`src/rtl/rv_pkg.sv`:
```
// rv_pkg: shared rename-stage parameters, tag types and the decode control bundle
package rv_pkg;
    localparam int NUM_AREGS = 32;
    localparam int NUM_PREGS = 64;
    localparam int PREG_W = $clog2(NUM_PREGS);
    localparam int AREG_W = $clog2(NUM_AREGS);
    localparam int FL_N = NUM_PREGS - NUM_AREGS;
    localparam int FL_IDX_W = $clog2(FL_N);
    localparam int CNT_W = PREG_W + 1;
    typedef logic [PREG_W-1:0] preg_t;
    typedef logic [FL_IDX_W-1:0] fl_idx_t;
    typedef logic [CNT_W-1:0] cnt_t;
    typedef struct packed {
        logic [6:0]  opcode;
        logic [2:0]  func3;
        logic [31:0] imm;
        logic [3:0]  alu_control;
        logic        alu_src;
        logic        load_store;
        logic        regwrite;
        logic        bms;
        logic [2:0]  spare;
    } ctrl_bundle_t;
    localparam int CTRL_W = $bits(ctrl_bundle_t);
    function automatic fl_idx_t fl_next(input fl_idx_t i);
        return (i == fl_idx_t'(FL_N - 1)) ? '0 : i + fl_idx_t'(1);
    endfunction
endpackage

```
`src/rtl/rename_free_list.sv`:
```
// rename_free_list: circular FIFO of free physical tags, preloaded with the non-architectural tags
module rename_free_list
    import rv_pkg::*;
(
    input  logic  clk,
    input  logic  reset,
    input  logic  pop,
    input  logic  push,
    input  preg_t push_tag,
    output preg_t head_tag,
    output cnt_t  count
);
    preg_t   mem [FL_N];
    fl_idx_t head;
    fl_idx_t tail;
    logic    do_push;
    assign do_push = push && (count != cnt_t'(FL_N));
    assign head_tag = mem[head];
    // pointer, occupancy and storage update; a push into a full list is dropped
    always_ff @(posedge clk or posedge reset) begin
        if (reset) begin
            head <= '0;
            tail <= '0;
            count <= cnt_t'(FL_N);
            for (int i = 0; i < FL_N; i++) mem[i] <= preg_t'(NUM_AREGS + i);
        end else begin
            if (pop) head <= fl_next(head);
            if (do_push) begin
                mem[tail] <= push_tag;
                tail <= fl_next(tail);
            end
            count <= count + {{PREG_W{1'b0}}, do_push} - {{PREG_W{1'b0}}, pop};
        end
    end
    a_no_overfill: assert property (@(posedge clk) disable iff (reset) !(push && count == cnt_t'(FL_N)));
endmodule

```
`src/rtl/rename_stage.sv`:
```
// rename_stage: RAT lookup plus free-list allocation, one renamed instruction per cycle to dispatch
module rename_stage
    import rv_pkg::*;
(
    input  logic              clk,
    input  logic              reset,
    input  logic              in_valid,
    output logic              in_ready,
    input  logic [AREG_W-1:0] in_rd,
    input  logic [AREG_W-1:0] in_rs1,
    input  logic [AREG_W-1:0] in_rs2,
    input  logic              in_regwrite,
    input  logic [CTRL_W-1:0] in_ctrl,
    output logic              out_valid,
    input  logic              out_ready,
    output preg_t             out_prs1,
    output preg_t             out_prs2,
    output preg_t             out_prd,
    output preg_t             out_old_prd,
    output logic              out_alloc,
    output logic [CTRL_W-1:0] out_ctrl,
    input  logic              free_valid,
    input  preg_t             free_preg,
    output cnt_t              fl_count
);
    preg_t rat [NUM_AREGS];
    preg_t head_tag;
    logic  need_alloc;
    logic  accept;
    logic  pop;
    logic  push;
    assign need_alloc = in_regwrite && (in_rd != '0);
    assign in_ready = (!out_valid || out_ready) && (!need_alloc || fl_count != '0);
    assign accept = in_valid && in_ready;
    assign pop = accept && need_alloc;
    assign push = free_valid && (free_preg != '0);
    rename_free_list u_fl (
        .clk      (clk),
        .reset    (reset),
        .pop      (pop),
        .push     (push),
        .push_tag (free_preg),
        .head_tag (head_tag),
        .count    (fl_count)
    );
    // RAT: identity after reset, rd remapped to the popped tag; x0 is never written
    always_ff @(posedge clk or posedge reset) begin
        if (reset) begin
            for (int i = 0; i < NUM_AREGS; i++) rat[i] <= preg_t'(i);
        end else if (pop) begin
            rat[in_rd] <= head_tag;
        end
    end
    // output register: load on accept, hold under backpressure, drop valid once drained
    always_ff @(posedge clk or posedge reset) begin
        if (reset) begin
            out_valid <= 1'b0;
            out_prs1 <= '0;
            out_prs2 <= '0;
            out_prd <= '0;
            out_old_prd <= '0;
            out_alloc <= 1'b0;
            out_ctrl <= '0;
        end else if (accept) begin
            out_valid <= 1'b1;
            out_prs1 <= rat[in_rs1];
            out_prs2 <= rat[in_rs2];
            out_prd <= need_alloc ? head_tag : '0;
            out_old_prd <= need_alloc ? rat[in_rd] : '0;
            out_alloc <= need_alloc;
            out_ctrl <= in_ctrl;
        end else if (out_ready) begin
            out_valid <= 1'b0;
        end
    end
endmodule
```
`config.mk`:
```
export PLATFORM = ihp-sg13g2
export DESIGN_NAME = rename_stage
export DESIGN_NICKNAME = d
export VERILOG_FILES = /design/src/rtl/rv_pkg.sv /design/src/rtl/rename_free_list.sv /design/src/rtl/rename_stage.sv
export SDC_FILE = /design/constraint.sdc
export NUM_CORES = 1
export LEC_CHECK = 0
export ABC_AREA = 1
export BUFFER_PORTS_ARGS = -buffer_cell sg13g2_buf_2
export CAP_MARGIN = 20
export CORE_MARGIN = 20
export CORE_UTILIZATION = 60
export DETAILED_ROUTE_END_ITERATION = 16
export GPL_TIMING_DRIVEN = 0
export PLACE_DENSITY = 0.9
export SLEW_MARGIN = 40
export SYNTH_ARGS = -nofsm -noshare
export SYNTH_HDL_FRONTEND = slang
export SYNTH_SLANG_ARGS = --single-unit
```
`constraint.sdc`:
```
create_clock -name clk -period 12.48 [get_ports clk]
set_input_delay 1.872 -clock clk [delete_from_list [all_inputs] [get_ports clk]]
set_output_delay 1.872 -clock clk [all_outputs]
set_load 0.05 [all_outputs]
```
After elaboration in Yosys (flattened, before gate mapping)

Index checks and enable logic that the tools add are counted.

$lt $le $gt $ge: 7
Add/sub/neg operators: 4
Reduce and logical (&&, ||, !) cells: 16
Equal/unequal tests: 3
Bitwise operators: 5
Multiplexer cells: 24

Operators with widths:

| operator                                            | number |
|---|---|
| bitwise mux 192 bit                                 | 2 |
| binary-select mux 6 bit (select 5 bit)              | 4 |
| two-way mux 6 bit                                   | 12 |
| demux 6 bit (select 5 bit)                          | 2 |
| >= comparator 6 bit (second input constant)         | 5 |
| inverter 5 -> 6 bit                                 | 5 |
| < comparator 6 x 1 -> 1 bit (second input constant) | 2 |
| adder 5 x 1 -> 5 bit (second input constant)        | 2 |
| equality test 5 bit (second input constant)         | 2 |
| two-way mux 5 bit                                   | 2 |
| logical AND 1 bit                                   | 8 |
| adder 7 x 1 -> 7 bit                                | 1 |
| != test 7 x 6 -> 1 bit (second input constant)      | 1 |
| nonzero test 7 bit                                  | 1 |
| subtractor 7 x 1 -> 7 bit                           | 1 |
| nonzero test 6 bit                                  | 1 |
| nonzero test 5 bit                                  | 1 |
| logical NOT 1 bit                                   | 2 |
| logical OR 1 bit                                    | 2 |
| two-way mux 1 bit                                   | 2 |
| nonzero test 2 bit                                  | 1 |

Output and inout bits: 87
Input port bits: 80
Register bits: 480
Logic and storage cells: 133

Logic depth before layout (Yosys ltp)

Gate-level depths: netlist of run 1.

Word-level depth: 8
Depth in mapped cells: 17
Mapped depth without buffers: 15

By module

Synthesis of run 1 repeated with hierarchy kept, for this count alone.

Cell total of the unflattened synthesis: 3439
Area, all modules: 49110.2 µm²

By module, submodules not included:

| module           | sequential area each (µm²) | cells each | area an instance (µm²) | times used |
|---|---|---|---|---|
| rename_stage     | 12982.0                    | 2292       | 30711.0                | 1 |
| rename_free_list | 10238.7                    | 1147       | 18399.2                | 1 |

Least setup slack after synthesis of run 1

Ideal clock, no wire load.

Kind: input to output
Start: input port in_rd[1]
End: output port in_ready
Data required time: 10.608 ns
Path buffers: 2
Arrival time: 2.575 ns
Slack: 8.033 ns
Stages: 6
Cell sequence: buf_8 nor2_2 buf_4 nor2b_1 nor2b_2 a21oi_1

Cells in the longest elaborated chain, start to end: 5

Ends and longest elaborated chain:

| item               | RTL line           | text |
|---|---|---|
| start: declaration | rename_stage.sv:9  | `input logic [AREG_W-1:0] in_rd,` |
| nonzero test 5 bit | rename_stage.sv:32 | `assign need_alloc = in_regwrite && (in_rd != '0);` |
| logical AND 1 bit  | rename_stage.sv:32 |  |
| logical NOT 1 bit  | rename_stage.sv:33 | `assign in_ready = (!out_valid \|\| out_ready) && (!need_alloc \|\| fl_count != '0);` |
| logical OR 1 bit   | rename_stage.sv:33 |  |
| logical AND 1 bit  | rename_stage.sv:33 |  |
| end: declaration   | rename_stage.sv:8  | `output logic in_ready,` |

No other way between the ends.

Final worst setup path of run 1

Start: input port in_rd[4]
End: output port in_ready

The elaborated chain is that of the path after synthesis.

==> reports/metrics.csv, run 1 <==
stage;metric;value;unit
detailed_routing;via_count;28307;
synth;yosysWarnings;1;
synth;synthXorXnorAreaFrac;0.00577;
sta;slew_violations;0;
power_and_ir_drop;powerDensity;120;nW/um2
setup_path;crit_path_max_fanout;6;
die;core;73600;um2
setup_path;path_buf_inv;2;
sta;setup-violations-final;0;
clocking;clk_pin_slew_worst_paths;20;ps
run_status;status;finished with violations;
synth;yosysSeqAreaShare;0.513;
grt;antenna_found_initial;0;
clocking;cts_resized;0;
clocking;root_buffer;buf_8;
grt;grt_pass1_wl;212;mm
final_layout;synthToLayoutAreaGrowth;16.0;%
synth;postSynthCellCount;2933;
power_and_ir_drop;leakage;1740;nW
final_layout;final_nets;3545;
synth;synth.avg_cell_area;15.4;um2
setup_path;path_class;in2out;
detailed_routing;final_antenna_net_count;0;
die;initial_core_util;0.615;
synth;synth_comb_area_leader;compound AO/OA/AOI/OAI gates;
setup_path;crit_family;simple AND/OR/NAND/NOR gates;
clocking;cts.sinks;474;
setup_path;cp-startpoint;in_rd[4];
clocking;cts_buffer_depth;3;
sta;tns;0;ps
synth;muxShareOfSynthArea;0.0224;
setup_path;end_kind;output port;
final_layout;antenna_cells;0;
sta;tightest_slew;433;ps
hold_path;hp-class;reg2reg;
setup_path;crit_required;10610;ps
grt;track_usage;0.191;
detailed_routing;drc;0;
setup_path;crit_path_top_delay_cell;nor2b_1;
final_layout;fin_util;0.714;
place;dp_cells;3386;
detailed_routing;drt-vias-per-instance;8.16;
run;maxCapViolations;0;
clocking;h-tree-depth;4;
power_and_ir_drop;power;6.31;mW
die;pin_count;167;
run_status;violations;max-fanout violations;
synth;syn_nets;3013;
die;fp.dieH;315;um
sta;hold_ws;285;ps
final_layout;fin_cells;3468;
die;num_rows;71;
final_layout;mostFrequentLayoutCells;o21ai_1 (496), dfrbpq_1 (474), buf_1 (444);
final_layout;drive_above_1_share;0.120;
power_and_ir_drop;ir_drop;2.32;mV
grt;gr-total-overflow;0;
setup_path;cpPeakStageDelay;270;ps
place;io_buffers;145;
setup_path;crit_arrival;2800;ps
place;gp_congestion;0.748;
clocking;numCtsBuffers;77;
synth;synth_seq_cells;474;
die;tap-cell-count;0;
sta;period_needed;4670;ps
sta;finClkSkew;12.1;ps
sta;slew_headroom;0.827;
synth;synthSimpleGateAreaFrac;0.158;
detailed_routing;avgRoutedWirePerCell;43.3;um
setup_path;path_cells;buf_8, nor2_1, nand2_2, nor2b_1, nor2b_2, a21oi_1, buf_2;
clocking;cts_setup_buffers;0;
sta;fin_crit_sh;0.374;
setup_path;start_kind;input port;
sta;rsz0062_at_grt;false;
place;hpwl;112;mm
sta;max_freq;214;MHz
detailed_routing;routed_wl;150;mm
clocking;hold_buffers;0;
sta;hold_violations;0;
die;die_x;315;um
synth;synth_area;45300;um2
die;dieArea;99000;um2
final_layout;final_common_cell;o21ai_1;
setup_path;r2r-start;u_fl.head[0]$_DFFE_PP0P_;
grt;grt_pass1_vias;25649;
final_layout;fillers;3001;
clocking;cts_tree;done;
detailed_routing;drt_pass1_iterations;14;
grt;grt_max_degree;17;
synth;synth_compound_area_frac;0.212;
clocking;insertion_delay;410;ps
synth;yosysUniqueCellTypes;30;
hold_path;hold_start;u_fl.mem[37]$_DFFE_PP0P_;
detailed_routing;initialDrtViolationCount;4103;
sta;fanout_violations;1;
-- worst min-delay path, cell delays in order (launching register included) --
cell      delay (ps)
dfrbpq_1         170
nand2_1           40
o21ai_1           40
-- power breakdown --
part / switching (mW) / total, mW / internal (mW)
logic: 1.30 / 1.87 / 0.567
registers: 0.274 / 3.02 / 2.74
clock network: 0.482 / 1.43 / 0.949
-- stage by stage --
step / setup slack [ps] / instance area, um2
floorplan: 2440 / 45300
global placement: -80.8 / 46600
detailed placement: 7830 / 48800
CTS: 7830 / 52500
global route: 7750 / 52500
finish: 7810 / 52500
-- final cells by class --
class	instances	area [um2]	area share
Multi-Input combinational cell	1951	18000	0.344
Sequential cell	474	23200	0.442
Clock buffer	82	3700	0.0704
Buffer	294	2820	0.0538
Inverter	214	1180	0.0225
Timing Repair Buffer	453	3550	0.0676
-- Yosys cell counts, drive strengths merged --
master	number	share of area
a22oi	107	0.026
a21o	16	0.0045
nand3	137	0.027
and2	4	0.00080
nand2	439	0.071
and3	2	0.00056
a221oi	65	0.021
dfrbpq	474	0.51
xor2	4	0.0013
xnor2	14	0.0045
nand2b	89	0.018
mux2	56	0.022
nor2b	23	0.0048
nor2	130	0.022
nor4	9	0.0022
nor3	22	0.0046
nand3b	4	0.0011
inv	214	0.026
o21ai	496	0.099
buf	294	0.062
a21oi	309	0.062
nand4	25	0.0060
-- per-layer routing --
| layer | share of wire | wire [um] | vias to the layer above | GRT usage |
|---|---|---|---|---|
| Metal4 | 0.19 | 28200 | 907 | 0.0672 |
| Metal5 | 0.062 | 9380 | - | 0.0218 |
| Metal2 | 0.38 | 57100 | 12562 | 0.424 |
| Metal3 | 0.37 | 55700 | 3383 | 0.272 |
| Metal1 | - | - | 11455 | - |
-- state kept, by name, indices dropped and copies added, names as in the netlist --
register	flops
rat	186
u_fl.tail	5
out_ctrl	53
out_valid	1
out_old_prd	6
out_prd	6
u_fl.count	7
u_fl.head	5
out_alloc	1
u_fl.mem	192
out_prs2	6
out_prs1	6
-- logic make-up after synthesis --
group | Yosys count
buf+inv | 508
xor+xnor | 18
mux | 56
compound gates | 993
simple gates | 884
flops | 474
-- final timing paths --
kind	end	slack, ps	depth (start not counted)
worst max-delay path	in_ready	7810	7
worst min-delay path	u_fl.mem[37]$_DFFE_PP0P_	280	2
worst max register to register	rat[0]$_DFFE_PP1P_	9570	16
worst min register to register	u_fl.mem[37]$_DFFE_PP0P_	280	2
max in group asynchronous	rat[154]$_DFFE_PP0P_	9310	8
min in group asynchronous	u_fl.mem[57]$_DFFE_PP0P_	2170	4
Power figures use the tool's default switching activity.
==> inputs of run 2 (changes only) <==
- ABC_AREA: 1 -> 0
- CORE_UTILIZATION: 60 -> 55
- PLACE_DENSITY: 0.9 -> 0.87
- clock period: 12.48 -> 3.9 ns (I/O delays scaled with it)
==> reports/metrics.csv, run 2 <==
stage;metric;value;unit
run_status;status;finished with violations;
run_status;violations;max-fanout violations;
detailed_routing;drt-vias-per-instance;8.13;
final_layout;drive_above_1_share;0.162;
clocking;clk_pin_slew_worst_paths;30;ps
synth;synth.avg_cell_area;20.5;um2
sta;hold_violations;0;
clocking;cts_resized;0;
synth;netlist_top_cells_count;dfrbpq_1 (474), nand2_1 (279), o21ai_1 (269), mux2_1 (215), mux4_1 (162);
die;tap-cell-count;0;
final_layout;fin_cells;2787;
setup_path;cp-startpoint;u_fl.head[0]$_DFFE_PP0P_;
final_layout;mostFrequentLayoutCells;dfrbpq_1 (474), buf_1 (350), nand2_1 (279);
setup_path;r2r_slack;680;ps
hold_path;holdPathStages;2;
final_layout;top_regs;u_fl.mem: 192 flops, rat: 186 flops, out_ctrl: 53 flops;
final_layout;final-seq-area;23200;um2
sta;hold_ws;283;ps
power_and_ir_drop;sw_frac_of_total;0.290;
detailed_routing;drc;0;
power_and_ir_drop;powerDensity;387;nW/um2
clocking;numCtsBuffers;77;
detailed_routing;routed_wl;131;mm
sta;rsz0062_at_grt;false;
clocking;insertion_delay;320;ps
clocking;cts_setup_buffers;0;
detailed_routing;initialDrtViolationCount;2653;
synth;synth-main-ff-cell;dfrbpq_1;
final_layout;design_area;53800;um2
die;pin_count;167;
synth;synth_top_area_cell;dfrbpq_1;
grt;grt_pass1_vias;21574;
grt;grt_pass1_wl;185;mm
sta;fin_crit_sh;0.826;
place;dp_cells;2704;
die;initial_core_util;0.559;
setup_path;crit_required;4080;ps
grt;antenna_found_initial;0;
detailed_routing;via_count;22663;
grt;gr-total-overflow;0;
clocking;cts_buffer_depth;3;
place;gp_congestion;0.593;
clocking;cts_tree;done;
final_layout;fin_util;0.643;
final_layout;final_common_cell;dfrbpq_1;
place;io_buffers;146;
setup_path;r2r_cells;14;
setup_path;crit_end;rat[150]$_DFFE_PP0P_;
power_and_ir_drop;p_comb_frac;0.300;
sta;tns;0;ps
final_layout;regMostFlops;u_fl.mem;
power_and_ir_drop;ir_drop;6.45;mV
synth;yosysWarnings;1;
synth;synth_seq_cells;474;
sta;period_needed;3220;ps
setup_path;start_kind;flip-flop;
place;placed_area;50000;um2
hold_path;hp-class;reg2reg;
synth;syn_nets;2362;
grt;track_usage;0.150;
synth;synth_area_leaders;dfrbpq_1 (50%), mux4_1 (13%), mux2_1 (8.4%);
synth;synth.most_common_cell;dfrbpq_1;
sta;setup-violations-final;0;
power_and_ir_drop;p_int;14.8;mW
synth;postSynthCellCount;2282;
final_layout;synthToLayoutAreaGrowth;15.1;%
synth;yosysUniqueCellTypes;40;
die;dieArea;110000;um2
die;core;83600;um2
place;hpwl;101;mm
setup_path;path_class;reg2reg;
setup_path;end_kind;flip-flop;
final_layout;multiInputGateArea;19600;um2
final_layout;final_nets;2864;
sta;tightest_slew;516;ps
clocking;root_buffer;buf_16;
die;num_rows;76;
power_and_ir_drop;switchingPower;6.02;mW
setup_path;r2r-start;u_fl.head[0]$_DFFE_PP0P_;
sta;finClkSkew;10.8;ps
sta;slew_headroom;0.794;
setup_path;r2r_end;rat[150]$_DFFE_PP0P_;
clocking;cts.sinks;474;
grt;grt_max_degree;17;
die;die_x;331;um
run;maxCapViolations;0;
detailed_routing;drt_pass1_iterations;5;
detailed_routing;final_antenna_net_count;0;
power_and_ir_drop;p_seq_frac;0.479;
setup_path;crit_arrival;3400;ps
clocking;h-tree-depth;4;
detailed_routing;avgRoutedWirePerCell;46.9;um
sta;max_freq;310;MHz
power_and_ir_drop;leakage;2320;nW
setup_path;crit_path_max_fanout;8;
sta;fanout_violations;1;
final_layout;antenna_cells;0;
synth;synth_top_area_frac;0.497;
synth;yosysSeqAreaShare;0.497;
die;fp.dieH;331;um
synth;synth_area;46700;um2
sta;slew_violations;0;
final_layout;largest_register_ffs;192;
final_layout;fillers;3643;
clocking;hold_buffers;0;
power_and_ir_drop;pwr-share-clk;0.221;
[run 2: routing by layer]
layer | vias to the layer above | routed length, um | track usage
Metal4 | 222 | 20900 | 0.0497
Metal1 | 9644 | - | -
Metal5 | - | 2060 | 0.00320
Metal3 | 2029 | 51100 | 0.212
Metal2 | 10768 | 56700 | 0.352
[run 2: through the flow]
stage               setup slack, ps  power, mW
floorplan                      1070       13.7
global placement               14.5       15.3
detailed placement              640       15.9
CTS                             676       20.6
global route                    527       21.3
finish                          678       20.8
[run 2: area by class of cell]
type | count | area share
multi-input cells | 1443 | 0.365
flip-flops and latches | 474 | 0.432
plain buffers | 274 | 0.0626
inverters | 91 | 0.00952
clock buffers | 82 | 0.0692
repair buffers | 423 | 0.0620
[run 2: worst min-delay path by stage]
| stage | endpoint | from | slack, ps |
|---|---|---|---|
| after global routing | u_fl.mem[179]$_DFFE_PP1P_ | u_fl.mem[179]$_DFFE_PP1P_ | 290 |
| after detailed placement | u_fl.mem[138]$_DFFE_PP0P_ | u_fl.mem[138]$_DFFE_PP0P_ | 280 |
| after global placement | u_fl.mem[138]$_DFFE_PP0P_ | u_fl.mem[138]$_DFFE_PP0P_ | 270 |
| final | u_fl.mem[86]$_DFFE_PP0P_ | u_fl.mem[86]$_DFFE_PP0P_ | 280 |
| after CTS | u_fl.mem[138]$_DFFE_PP0P_ | u_fl.mem[138]$_DFFE_PP0P_ | 280 |
| after floorplan | u_fl.mem[74]$_DFFE_PP0P_ | u_fl.mem[74]$_DFFE_PP0P_ | 260 |
[run 2: cells by family (layout without fill, tap and decap cells)]
group,count (synthesis),in the layout,synth area share
buffers and inverters,365,870,0.0829
DFF,474,474,0.497
xor gates and xnor gates,17,17,0.00528
AOI/OAI and AO/OA,417,417,0.0848
and+or+nand+nor,631,631,0.114
muxes,378,378,0.216
[run 2: power groups by stage]
stage | clock network (mW) | logic [mW] | registers (mW)
CTS | 4.57 | 6.08 | 9.91
global placement | 0 | 5.39 | 9.87
global route | 4.74 | 6.53 | 10.0
floorplan | 0 | 3.70 | 10.0
detailed placement | 0 | 5.99 | 9.93
finish | 4.60 | 6.25 | 9.96
[run 2: worst max-delay path: stages (launching register included)]
cell,delay (ps)
dfrbpq_1,230
buf_8,110
buf_1,300
buf_8,170
buf_1,350
buf_8,180
buf_1,300
a21oi_1,240
a221oi_1,230
a22oi_1,120
o21ai_1,140
buf_2,180
buf_2,130
buf_1,230
o21ai_1,160
